File: src/rtl/regfile_pkg.sv
// regfile_pkg -- shared types and default sizing for the multiport register file.
//   rf_state_t      : clear-sequencer state (INIT clears the array, RUN is normal use)
//   REGFILE_DATA_W  : default register width
//   REGFILE_ADDR_W  : default register address width
package regfile_pkg;

   localparam int REGFILE_DATA_W = 32;
   localparam int REGFILE_ADDR_W = 5;

   typedef enum logic {
      INIT = 1'b0,
      RUN  = 1'b1
   } rf_state_t;

endpackage

File: src/rtl/regfile_clear_seq.sv
// regfile_clear_seq -- post-reset clear sequencer for regfile_multiport.
// Walks clr_idx from 0 to DEPTH-1 (one entry per clock) while in INIT, then
// parks in RUN until the next reset.
// Ports:
//   clk, rst_n : clock, synchronous active-low reset
//   busy       : registered, 1 while the clear is in progress
//   clr_we     : clear write enable into the storage array
//   clr_addr   : entry being cleared this cycle
module regfile_clear_seq
   import regfile_pkg::*;
#(
   parameter int ADDR_W = REGFILE_ADDR_W,
   parameter int DEPTH  = 2 ** ADDR_W
) (
   input  logic              clk,
   input  logic              rst_n,
   output logic              busy,
   output logic              clr_we,
   output logic [ADDR_W-1:0] clr_addr
);

   localparam logic [ADDR_W-1:0] LAST_IDX = ADDR_W'(DEPTH - 1);

   rf_state_t         state;
   logic [ADDR_W-1:0] clr_idx;

   // clr_idx saturates at LAST_IDX; the leaving edge is the one that clears it.
   always_ff @(posedge clk) begin
      if (!rst_n) begin
         state   <= INIT;
         clr_idx <= '0;
         busy    <= 1'b1;
      end else begin
         case (state)
            INIT: begin
               if (clr_idx == LAST_IDX) begin
                  state <= RUN;
                  busy  <= 1'b0;
               end else begin
                  clr_idx <= clr_idx + 1'b1;
               end
            end
            default: begin
               state <= RUN;
               busy  <= 1'b0;
            end
         endcase
      end
   end

   assign clr_we   = (state == INIT);
   assign clr_addr = clr_idx;

endmodule

File: src/rtl/regfile_multiport.sv
// regfile_multiport -- 1-write / 2-read register file with post-reset clear.
// Ports:
//   clk, rst_n             : clock, synchronous active-low reset
//   rd_addr_a / rd_data_a  : read port A (combinational)
//   rd_addr_b / rd_data_b  : read port B (combinational)
//   wr_en, wr_addr, wr_data: write port (rising edge)
//   busy                   : clear in progress; writes ignored, reads return 0
// Option macro REGFILE_BYPASS_EN: forward same-cycle write data to a read port
// addressing the register being written.
module regfile_multiport
   import regfile_pkg::*;
#(
   parameter int DATA_W   = REGFILE_DATA_W,
   parameter int ADDR_W   = REGFILE_ADDR_W,
   parameter int DEPTH    = 2 ** ADDR_W,
   parameter int ZERO_REG = 1
) (
   input  logic              clk,
   input  logic              rst_n,
   input  logic [ADDR_W-1:0] rd_addr_a,
   input  logic [ADDR_W-1:0] rd_addr_b,
   output logic [DATA_W-1:0] rd_data_a,
   output logic [DATA_W-1:0] rd_data_b,
   input  logic              wr_en,
   input  logic [ADDR_W-1:0] wr_addr,
   input  logic [DATA_W-1:0] wr_data,
   output logic              busy
);

   localparam int              NPORTS  = 2;
   localparam logic [ADDR_W:0] DEPTH_C = (ADDR_W + 1)'(DEPTH);

   function automatic logic in_range(input logic [ADDR_W-1:0] a);
      return {1'b0, a} < DEPTH_C;
   endfunction

   function automatic logic is_zero_reg(input logic [ADDR_W-1:0] a);
      return (ZERO_REG != 0) && (a == '0);
   endfunction

   logic              clr_we;
   logic [ADDR_W-1:0] clr_addr;
   logic              wr_ok;

   logic [DATA_W-1:0] mem [DEPTH];

   logic [NPORTS-1:0][ADDR_W-1:0] raddr;
   logic [NPORTS-1:0][DATA_W-1:0] rdata;

   regfile_clear_seq #(
      .ADDR_W (ADDR_W),
      .DEPTH  (DEPTH)
   ) u_clear_seq (
      .clk      (clk),
      .rst_n    (rst_n),
      .busy     (busy),
      .clr_we   (clr_we),
      .clr_addr (clr_addr)
   );

   // A reset edge must not also commit a user write, hence the rst_n term.
   assign wr_ok = rst_n && wr_en && !busy && in_range(wr_addr) && !is_zero_reg(wr_addr);

   // clr_we and wr_ok never overlap: wr_ok requires !busy, clr_we implies busy.
   always_ff @(posedge clk) begin
      if (clr_we)
         mem[clr_addr] <= '0;
      else if (wr_ok)
         mem[wr_addr] <= wr_data;
   end

   assign raddr = {rd_addr_b, rd_addr_a};

   always_comb begin
      rdata = '0;
      for (int p = 0; p < NPORTS; p++) begin
         if (!busy && in_range(raddr[p]) && !is_zero_reg(raddr[p])) begin
            rdata[p] = mem[raddr[p]];
`ifdef REGFILE_BYPASS_EN
            if (wr_ok && (wr_addr == raddr[p]))
               rdata[p] = wr_data;
`endif
         end
      end
   end

   assign rd_data_a = rdata[0];
   assign rd_data_b = rdata[1];

endmodule

File: config.mk
export PLATFORM = ihp-sg13g2
export DESIGN_NAME = regfile_multiport
export DESIGN_NICKNAME = d
export VERILOG_FILES = /design/src/rtl/regfile_pkg.sv /design/src/rtl/regfile_clear_seq.sv /design/src/rtl/regfile_multiport.sv
export SDC_FILE = /design/constraint.sdc
export NUM_CORES = 1
export LEC_CHECK = 0
export ABC_AREA = 1
export BUFFER_PORTS_ARGS = -buffer_cell sg13g2_buf_2
export CAP_MARGIN = 10
export CORE_ASPECT_RATIO = 0.6
export CORE_MARGIN = 35
export CORE_UTILIZATION = 50
export CTS_CLUSTER_DIAMETER = 40
export CTS_CLUSTER_SIZE = 7
export DETAILED_ROUTE_END_ITERATION = 8
export PLACE_DENSITY = 0.67
export REMOVE_ABC_BUFFERS = 1
export SLEW_MARGIN = 25
export SYNTH_ARGS = -nofsm -noshare
export SYNTH_HDL_FRONTEND = slang
export SYNTH_SLANG_ARGS = --single-unit
File: constraint.sdc
create_clock -name clk -period 2 [get_ports clk]
set_clock_uncertainty 0.15 [all_clocks]
set_input_delay 0.1 -clock clk [delete_from_list [all_inputs] [get_ports clk]]
set_output_delay 0.1 -clock clk [all_outputs]
set_load 0.05 [all_outputs]
Yosys cells after proc, flatten, opt, wreduce, memory -nomap -nowiden
Memory sizes are Yosys's and may differ from the RTL's.
Cells that the tools add are included.
- add/subtract/negate cells: 1
- equality and inequality tests: 1
- multiplexer cells: 13
- bitwise gates (word level): 2
- reductions and logical operators: 15
- operators by type and width (operator ; number):
    2-to-1 mux 32 bit ; 3
    OR reduction 32 bit ; 1
    logical NOT 5 bit ; 3
    2-to-1 mux 1 bit ; 9
    adder 5 x 1 -> 5 bit (second input constant) ; 1
    == test 5 bit (second input constant) ; 1
    logical AND 1 bit ; 5
    2-to-1 mux 5 bit ; 1
    logical NOT 1 bit ; 4
    NOT 1 bit ; 2
    AND reduction 2 bit ; 1
    nonzero test 2 bit ; 1
- flip-flop bits (word level): 7
- memory bits (writable): 1024
- output and inout bits: 65
- word-level logic and storage cells: 36
- memories: 1
- memories (name ; depth ; bits a word ; read ports ; clocked after Yosys merged registers in ; write ports ; RTL line ; source):
    mem ; 32 ; 32 ; 2 ; 0 ; 1 ; regfile_multiport.sv:45 ; logic [DATA_W-1:0] mem [DEPTH];

Longest topological paths before layout
Gate-level depths: netlist of the first run.
- word-level depth: 8
- depth in mapped cells: 16
- gate-level depth less buffers: 10

By module
Synthesis of the first run repeated with hierarchy kept, for this count alone.
- cells, all modules: 9043
- area, all modules: 125476.4 µm²
- modules (own cells, without submodules) (module ; times used ; cells an instance ; area an instance (µm²)):
    regfile_multiport ; 1 ; 9002 ; 124854.1
    regfile_clear_seq ; 1 ; 41 ; 622.3

Worst setup path before layout of the first run
Ideal clock, no wire load.
- path kind: register to register
- start: reg u_clear_seq.busy
- end: mem mem[8][21] in the netlist's numbering
- library setup time: 119 ps
- data arrival time: 1440 ps
- data required time: 1731 ps
- setup slack: 291 ps
- stages on the path, launching flop included: 15
- clock period less this slack: 1709 ps
- cell sequence: dfrbpq_1 > nand2b_2 > nor2_2 > nand2_2 > buf_8 > buf_16 > a21oi_2 > nor2b_2 > buf_8 > buf_16 > nand2_2 > buf_4 > buf_8 > nand2_2 > nand2_1
- longest elaborated chain between the ends: 8
- RTL lines (element ; RTL line ; source):
    from (decl) ; regfile_clear_seq.sv:17 ; output logic busy,
    from (signal assigned) ; regfile_clear_seq.sv:32 ; busy <= 1'b1;
    from (signal assigned) ; regfile_clear_seq.sv:38 ; busy <= 1'b0;
    from (signal assigned) ; regfile_clear_seq.sv:45 ; busy <= 1'b0;
    logical NOT 1 bit * ; regfile_multiport.sv:62 ; assign wr_ok = rst_n && wr_en && !busy && in_range(wr_addr) && !is_zero_reg(wr_addr);
    logical AND 1 bit * (2 in a row) ; regfile_multiport.sv:62 ;
    2-to-1 mux 1 bit * ; regfile_multiport.sv:68 ; else if (wr_ok)
    2-to-1 mux 1 bit * ; regfile_multiport.sv:66 ; if (clr_we)
    2-to-1 mux 1 bit (not written as such) * ; regfile_multiport.sv:69 ; mem[wr_addr] <= wr_data;
    OR reduction 32 bit (no line) ; -- ;
    2-to-1 mux 32 bit (no line) (tied with other cells) ; -- ;
    to (decl) ; regfile_multiport.sv:45 ;
Every way passes the cells marked *; elsewhere a longest branch is shown, timed or not.

Worst setup path after layout of the first run
- start: reg u_clear_seq.busy
- end: mem mem[25][7] in the netlist's numbering
The elaborated chain is that of the path after synthesis.

==> flow_summary.toml, run 1 <==
[hold_path]
holdCritPathClass = "flop to flop"
hold_start = "mem[12][12]"

[global_routing]
grt_pass1_vias = 66980
grt_pass1_wl_microns = 546000
grt.overflow.total = 0
gr-usage-all-layers_pct = 15.1
antenna_found_initial = 4
grt_max_degree = 17

[floorplanning]
core_area_sq_um = 237000
die_h_microns = 451
initial_core_util_pct = 50.9
io_pins = 115
core.rowCount = 99
taps = 0
die_w_microns = 704
dieArea_sq_um = 317000

[placed_design]
dp_cells = 10848
place.port_buffers = 114
dpl_cell_area_sq_um = 135000
dp_hpwl_microns = 297000
gp_congestion = 0.542

[yosys]
syn-cell-area_sq_um = 121000
synthFlopType = "dfrbpq_1"
synth_warnings = 1
ys_seq_area_share_pct = 41.8
synth.avg_cell_area_sq_um = 13.4
synth_cell_type_count = 29
synth_cells = 8987
synth_seq_cells = 1031

[critical_path]
crit_path_end_kind = "flop"
cp.arrival_ns = 2.13
cp_slowest_stage_delay_ns = 0.17
critical-path-slowest-cell = "dfrbpq_1"
r2r_start = "u_clear_seq.busy"
cp_max_fo = 8
critPathLaunch = "u_clear_seq.busy"
start_kind = "flop"
critPathKind = "flop to flop"
crit_path_frequent_cell = "buf_8"
worstPathRequired_ns = 2.17
cp_cell_sequence = "nand2b_2, nor2_2, buf_2, nand3b_1, nand2_2, buf_2, inv_4, nor2_2, buf_8, buf_8, buf_8, buf_8, buf_2, nand3_1, nand2_1"

[outcome]
violations = "fanout limit"
status = "finished with violations"

[power]
powerDensity_nw_per_um2 = 397
finalPower_w = 0.0592
vdd_drop_max_uv = 32700
cellLeakagePower_nw = 6450

[drt]
wl_metal3_microns = 193000
wire_per_inst_microns = 34.2
drt-total-wl_microns = 385000
drt_first_pass_iters = 5
detail_route.iter0.violations = 6158
drc_errors = 0
vias = 70878
antenna_left = 0
via_per_inst = 6.29
wl_metal4_microns = 31400
drt-metal2-wl_microns = 157000

[timing]
worst_pin_slew_ns = 0.477
setup_violations = 0
min_period_ns = 1.96
drv_fanout = 1
final.period_utilization_pct = 98.1
relSlewSlack_pct = 81.0
drv_slew = 0
finalHoldViolCount = 0
fmax_mhz = 510

[cells_and_area]
fill_cells = 12552
fin_area_sq_um = 149000
final_cell_mix = "2462 x nand2_1, 1611 x nand3_1, 1031 x dfrbpq_1, 1031 x tiehi, 955 x a21oi_1"
area_delta_synth_final_pct = 23.4
drive_above_1_share_pct = 13.1
mostFrequentLayoutCell = "nand2_1"
antenna_cells = 0
final_cells = 11260
nNetsFinal = 11194

[clocking]
clkLatencyLatePin_ns = 0.44
cts_max_path_buffers = 4
clkSlewWorstSetupHoldPaths_ns = 0.02
htreeDepth = 5
clock_sinks = 1031
cts_tree = "built"
cts_inserted_buffers = 233
cts-root-buf = "buf_16"

[flow_run]
max-cap-violations = 0
-- critical path: cells and delay by family (launching register included) --
| family | cells | cell delay (ns) |
|---|---|---|
| DFF | 1 | 0.17 |
| buffers and inverters | 8 | 0.82 |
| and+or+nand+nor | 7 | 0.71 |
-- routing by layer --
layer   part of all wire (%)  vias to the layer above  track usage, %
Metal5                  0.68                        -           0.166
Metal4                   8.2                      232           0.959
Metal3                    50                     4263            27.9
Metal2                    41                    32666            31.4
Metal1                     -                    33717               -
-- report_power, final --
group | switching (W) | total (W) | internal, W
registers | 0.0000137 | 0.0280 | 0.0280
logic | 0.00270 | 0.00405 | 0.00135
clock network | 0.00837 | 0.0271 | 0.0188
total | 0.0111 | 0.0592 | 0.0481
-- layout make-up --
| type | count | area (sq um) | area share [%] |
|---|---|---|---|
| sequential | 1031 | 50500 | 33.9 |
| tie | 1031 | 7480 | 5.02 |
| clock buffer | 265 | 11600 | 7.79 |
| multi-input combinational | 6526 | 54900 | 36.9 |
| inverter | 487 | 2660 | 1.79 |
| timing repair buffer | 1834 | 21200 | 14.2 |
| clock inverter | 86 | 608 | 0.408 |
-- worst paths after layout --
path	cells past startpoint	slack, ns	end
hold reg to reg	2	0.13	mem[12][12]
setup reg to reg	15	0.04	mem[25][7]
hold / removal	2	0.13	mem[12][12]
setup / recovery	15	0.04	mem[25][7]
-- cells in the mapped netlist (9+ instances only) --
master / count / area (sq um)
nand2_1: 2469 / 17900
nand3_1: 1611 / 14600
dfrbpq_1: 1031 / 50500
a21oi_1: 957 / 8680
o21ai_1: 820 / 7440
inv_1: 485 / 2640
buf_2: 294 / 2670
buf_1: 290 / 2100
buf_8: 231 / 5450
nor2_1: 190 / 1380
nor2b_1: 139 / 1260
nand2_2: 135 / 1470
nand2b_1: 125 / 1130
buf_4: 106 / 1540
nor3_1: 28 / 254
buf_16: 21 / 953
and3_1: 19 / 241
nor2_2: 10 / 109
mux2_1: 9 / 163
-- metrics by stage --
| step | TNS (ns) | setup slack, ns | util, % | hold slack [ns] |
|---|---|---|---|---|
| finish | 0 | 0.0383 | 62.8 | 0.131 |
| global route | -2.76 | -0.0582 | 62.8 | 0.0461 |
| CTS | 0 | 0.00142 | 62.5 | 0.00721 |
| detailed placement | -25.00 | -0.583 | 57.0 | 0.128 |
| global placement | -3.40 | -0.0826 | 57.0 | 0.126 |
| floorplan | -3394.28 | -3.60 | - | 0.0371 |
-- registers in the layout, indices dropped and copies added (netlist names) --
register and flops:
u_clear_seq.clr_addr 5, u_clear_seq.state 1, u_clear_seq.busy 1, mem 1024
-- repair_timing --
item                                    CTS  global route
endpoints found under the setup margin  206           701
hold buffers                             35             0
hold endpoints to repair                975             0
resized for setup                        23           116
pin swaps                                 3            10
setup buffers                             6            22
-- logic make-up (layout without fill, tap and decap cells) --
group | count (synthesis) | after routing | share of synthesized area, %
AO/OA/AOI/OAI | 1782 | 1782 | 13.4
buffers and inverters | 1429 | 2672 | 12.7
flip-flops | 1031 | 1031 | 41.8
multiplexers | 9 | 9 | 0.135
other | 1 | 1031 | 0.00601
AND/OR/NAND/NOR | 4735 | 4735 | 31.9
Note: power is estimated with default switching activity, not from simulation.
==> run 2, diff against run 1 <==
- CTS_BUF_LIST: not set -> sg13g2_buf_16
- HOLD_SLACK_MARGIN: not set -> 0.03
==> run 2 against run 1 <==
Compared with the run above:
- the flow finishes with violations (fanout limit, setup timing)
- die area did not move
- register-to-register slack gained 0.03 ns
- fmax fell by 2.3%
- total power shrank 0.92%
- combinational power is essentially flat
==> flow_summary.toml, run 2 (same netlist as run 1, synthesis figures left out) <==
[power]
p_sw_share_pct = 19.0
powerDensity_nw_per_um2 = 393
vdd_drop_max_uv = 32600
p_comb_share_pct = 6.9
power.share.clock_pct = 45.3
switchingPower_w = 0.0111
cellLeakagePower_nw = 6440
internal_power_w = 0.0475
seqPwrFrac_pct = 47.7

[floorplanning]
io_pins = 115
dieArea_sq_um = 317000
core_area_sq_um = 237000
core.rowCount = 99
initial_core_util_pct = 50.9
taps = 0
die_h_microns = 451
die_w_microns = 704

[cells_and_area]
mostFrequentLayoutCell = "nand2_1"
top_register = "mem"
final_cell_mix = "2462 x nand2_1, 1611 x nand3_1, 1031 x dfrbpq_1, 1031 x tiehi, 955 x a21oi_1"
area_delta_synth_final_pct = 23.6
antenna_cells = 0
fill_cells = 12540
largest_reg_flops = 1024
drive_above_1_share_pct = 13.3
multi_input_area_sq_um = 54900
fin_util_pct = 62.9
ff_latch_area_sq_um = 50500
nNetsFinal = 11201
fin_area_sq_um = 149000

[placed_design]
gp_congestion = 0.542
dpl_cell_area_sq_um = 135000
place.port_buffers = 114
place_ws_ns = -0.583
dp_hpwl_microns = 297000

[clocking]
cts_inserted_buffers = 233
htreeDepth = 5
cts-root-buf = "buf_16"
clkSlewWorstSetupHoldPaths_ns = 0.02
cts_max_path_buffers = 4
clkLatencyLatePin_ns = 0.44
clock_sinks = 1031
cts_tree = "built"

[hold_path]
holdCritPathClass = "flop to flop"
holdPathStages = 2
hold_start = "mem[12][12]"
min_to = "mem[12][12]"

[timing]
fmax_mhz = 498
tns_ns = -0.0135
finalHoldViolCount = 0
final.period_utilization_pct = 100
rsz0062_at_grt = "yes"
drv_slew = 0
min_period_ns = 2.01
relSlewSlack_pct = 82.4
hold_slack_ns = 0.132
drv_fanout = 1
setup_violations = 2
worst_pin_slew_ns = 0.442
layout_setup_ws_ns = -0.00866

[global_routing]
grt.overflow.total = 0
antenna_found_initial = 4
grt_max_degree = 17
grt_pass1_vias = 66975
gr-usage-all-layers_pct = 15.0
grt_pass1_wl_microns = 546000

[critical_path]
cp_slowest_stage_delay_ns = 0.37
cp.arrival_ns = 2.18
path_delay_family = "buffers and inverters"
critical-path-slowest-cell = "dlygate4sd3_1"
crit_buf_inv = 9
cp_cell_sequence = "dlygate4sd3_1, buf_2, nor2_1, nand3_1, nand2_2, buf_1, buf_1, nand2_2, nand2_2, nand2_2, nor2_2, buf_8, buf_8, buf_8, buf_8, buf_2, nand3_1, nand2_1"
crit_path_end_kind = "flop"
r2r_cells = 16
cp_max_fo = 8
r2r_start = "u_clear_seq.busy"
start_kind = "primary input"
worstPathRequired_ns = 2.17
timing.rr.end = "mem[25][7]"
critPathKind = "primary input to flop"
rrSetupSlack_ns = 0.07

[drt]
antenna_left = 0
wl_metal4_microns = 32100
drt_first_pass_iters = 5
via_per_inst = 6.28
drc_errors = 0
drt-total-wl_microns = 384000
vias = 70719
drt-metal2-wl_microns = 157000
wl_metal3_microns = 194000
wire_per_inst_microns = 34.1
detail_route.iter0.violations = 6230

[flow_run]
max-cap-violations = 0

[outcome]
violations = "fanout limit, setup timing"
status = "finished with violations"
## run 2: cell types whose count changed in the layout (fill, tap and decap cells not counted), moves of 2 or more
cell           before  now
buf_1             810  795
dlygate4sd3_1      35   37
inv_4              18   37
buf_16            261  264
buf_2             481  476
buf_4             214  222
buf_8             298  293
## run 2: cell type report
| class | count | share of cell area [%] |
|---|---|---|
| multi-input cells | 6526 | 36.8 |
| flip-flops and latches | 1031 | 33.9 |
| repair buffers | 1841 | 14.5 |
| clock buffers | 246 | 7.48 |
| tie cells | 1031 | 5.02 |
| inverters | 487 | 1.79 |
| clock inverters | 105 | 0.546 |
## run 2: how the worst max path moves through the flow
stage	start	end	cells past startpoint
final	wr_addr[3]	mem[25][7]	18
after global routing	u_clear_seq.busy	mem[13][0]	16
after CTS	rd_addr_a[0]	rd_data_a[2]	13
after detailed placement	wr_addr[3]	mem[27][25]	15
after global placement	wr_addr[4]	mem[2][31]	14
after floorplan	rd_addr_b[0]	rd_data_b[24]	8
## run 2: stage by stage
| step | instances | total power, W |
|---|---|---|
| after floorplan | 9075 | 0.0300 |
| after global placement | 10840 | 0.0319 |
| after detailed placement | 10848 | 0.0320 |
| after CTS | 11242 | 0.0582 |
| after global routing | 11267 | 0.0596 |
| final | 11267 | 0.0586 |
## run 2: tightest hold or removal path: stages (launching register included)
cell and delay, ns:
dfrbpq_1 0.17, nand2_1 0.04, nand2_1 0.04
## run 2: power groups by stage
stage	sequential, W	clock (W)	combinational (W)
5_1_grt	0.0280	0.0273	0.00433
4_1_cts	0.0280	0.0264	0.00384
6_report	0.0280	0.0266	0.00407
2_1_floorplan	0.0282	0	0.00179
3_5_place_dp	0.0282	0	0.00376
3_3_place_gp	0.0282	0	0.00371
## run 2: repair_timing
action / in CTS / in global routing
hold buffers: 37 / 0
gates resized for setup: 23 / 175
endpoints found under the setup margin: 207 / 793
setup buffers: 6 / 27
cloned: 0 / 0
endpoints found under the hold margin: 983 / 0
pin swaps: 3 / 13
## run 2: routing by layer
layer   global-route usage (%)  share of wire (%)  vias up
Metal2                    31.4                 41    32521
Metal3                    27.9                 50     4271
Metal1                       -                  -    33734
Metal5                   0.160               0.54        -
Metal4                   0.923                8.3      193
==> run 3, diff against run 2 <==
- CELL_PAD_IN_SITES_DETAIL_PLACEMENT: not set -> 2
- CELL_PAD_IN_SITES_GLOBAL_PLACEMENT: not set -> 2
- CORE_MARGIN: 35 -> 20
- CORE_UTILIZATION: 50 -> 41
- PLACE_DENSITY: 0.67 -> 0.83
==> run 3 against run 2 <==
Compared with the run above:
- wire length increased by 66%
- sequential power hardly changed
- largest cell class unchanged
- clock-buffer cell count is 41 higher
- register-to-register slack got worse by 0.36 ns
- sequential share of layout area fell by 2.5 points
- final cell count grew 2.5%
- total power increased by 12%
- the flow still finishes with violations (fanout limit, setup timing)
- core utilization fell by 7.5 points
- highest routed layer unchanged
- first-iteration DRC count rose by 66%
- critical path depth shrank 2
- via count grew 23%
==> flow_summary.toml, run 3 (same netlist as run 1, synthesis figures left out) <==
[drt]
drc_errors = 0
vias = 87175
antenna_left = 0
drt_first_pass_iters = 5
wire_per_inst_microns = 55.2
drt-total-wl_microns = 638000
detail_route.iter0.violations = 10345
via_per_inst = 7.55

[timing]
tns_ns = -71.04
worst_pin_slew_ns = 0.416
layout_setup_ws_ns = -0.287
min_period_ns = 2.29
fmax_mhz = 437
drv_fanout = 2
relSlewSlack_pct = 83.4
hold_slack_ns = 0.136
finalHoldViolCount = 0
setup_violations = 960
rsz0062_at_grt = "yes"
final.period_utilization_pct = 114
drv_slew = 0

[floorplanning]
die_w_microns = 741
core_area_sq_um = 291000
core.rowCount = 110
taps = 0
initial_core_util_pct = 41.5
io_pins = 115
dieArea_sq_um = 341000
die_h_microns = 460

[critical_path]
crit_path_end_kind = "flop"
start_kind = "flop"
r2r_cells = 16
critPathKind = "flop to flop"
cp.arrival_ns = 2.47
cp_max_fo = 7
worstPathRequired_ns = 2.19

[flow_run]
max-cap-violations = 0

[power]
cellLeakagePower_nw = 9200
p_comb_share_pct = 8.0
powerDensity_nw_per_um2 = 408
vdd_drop_max_uv = 30300
seqPwrFrac_pct = 42.5
p_sw_share_pct = 22.6
internal_power_w = 0.0510
switchingPower_w = 0.0149
power.share.clock_pct = 49.5

[cells_and_area]
final_cell_mix = "2103 x nand2_1, 1611 x nand3_1, 1031 x tiehi, 993 x dfrbpq_1, 918 x a21oi_1"
fin_util_pct = 55.4
top_register = "mem"
nNetsFinal = 11426
mostFrequentLayoutCell = "nand2_1"
largest_reg_flops = 1024
final_cells = 11546
drive_above_1_share_pct = 20.0
area_delta_synth_final_pct = 33.5

[hold_path]
holdPathStages = 2
holdCritPathClass = "flop to flop"

[global_routing]
antenna_found_initial = 0
grt.overflow.total = 0
grt_max_degree = 17
grt_pass1_wl_microns = 749000
grt_pass1_vias = 78727
gr-usage-all-layers_pct = 19.8

[placed_design]
gp_congestion = 0.502
dp_cells = 10894
dp_hpwl_microns = 365000
place.port_buffers = 114

[clocking]
cts_max_path_buffers = 4
cts-root-buf = "buf_16"
cts_tree = "built"
clock_sinks = 1031
clkLatencyLatePin_ns = 0.48
cts_inserted_buffers = 261
htreeDepth = 5
clkSlewWorstSetupHoldPaths_ns = 0.03

[outcome]
violations = "fanout limit, setup timing"
status = "finished with violations"
run 3: critical path, cell delays in order, from the launching register on:
cell,delay [ns]
dfrbpq_1,0.22
nand2_2,0.12
nor2_2,0.12
buf_1,0.10
buf_2,0.08
buf_8,0.07
and2_2,0.11
nand2b_2,0.11
nand2_2,0.12
nor2_2,0.13
buf_8,0.13
buf_1,0.11
nand2_2,0.08
buf_4,0.16
buf_2,0.14
nand2_1,0.07
nand2_1,0.11
run 3: cell type report:
cell class | count | area (sq um)
Tie cell | 1031 | 7480
Inverter | 487 | 2740
Clock inverter | 144 | 1250
Multi-Input combinational cell | 6526 | 56800
Fill cell | 18129 | 130000
Sequential cell | 1031 | 50600
Clock buffer | 287 | 13000
Timing Repair Buffer | 2038 | 29400
Antenna cell | 2 | 10.9
run 3: repair_timing:
item	in CTS	in global routing
pin swaps	25	187
endpoints found under the hold margin	942	1
hold buffers	42	1
gates cloned	0	0
resized for setup	237	1292
endpoints found under the setup margin	815	1008
setup buffers	26	165
run 3: layer usage:
layer	vias up	wire length, microns	global-route usage [%]
Metal5	-	5130	0.102
Metal4	435	86100	3.42
Metal3	8076	265000	31.5
Metal1	34252	-	-
Metal2	44412	282000	45.7
run 3: final timing paths:
check / slack [ns] / startpoint / to
hold / removal: 0.14 / mem[12][11] / mem[12][11]
hold reg to reg: 0.14 / mem[12][11] / mem[12][11]
setup reg to reg: -0.29 / u_clear_seq.state / mem[14][26]
setup / recovery: -0.29 / u_clear_seq.state / mem[14][26]
run 3: power groups by stage:
stage               Sequential [W]  Combinational [W]  Clock (W)
finish                      0.0280            0.00527     0.0326
global route                0.0280            0.00539     0.0330
CTS                         0.0280            0.00424     0.0311
detailed placement          0.0282            0.00399          0
global placement            0.0282            0.00386          0
floorplan                   0.0282            0.00179          0
run 3: metrics by stage:
stage	power, W	cell area [sq um]	setup slack [ns]
finish	0.0659	161000	-0.287
global route	0.0664	161000	-0.320
CTS	0.0633	151000	-0.158
detailed placement	0.0322	135000	-0.875
global placement	0.0321	135000	-0.516
floorplan	0.0300	115000	-3.60
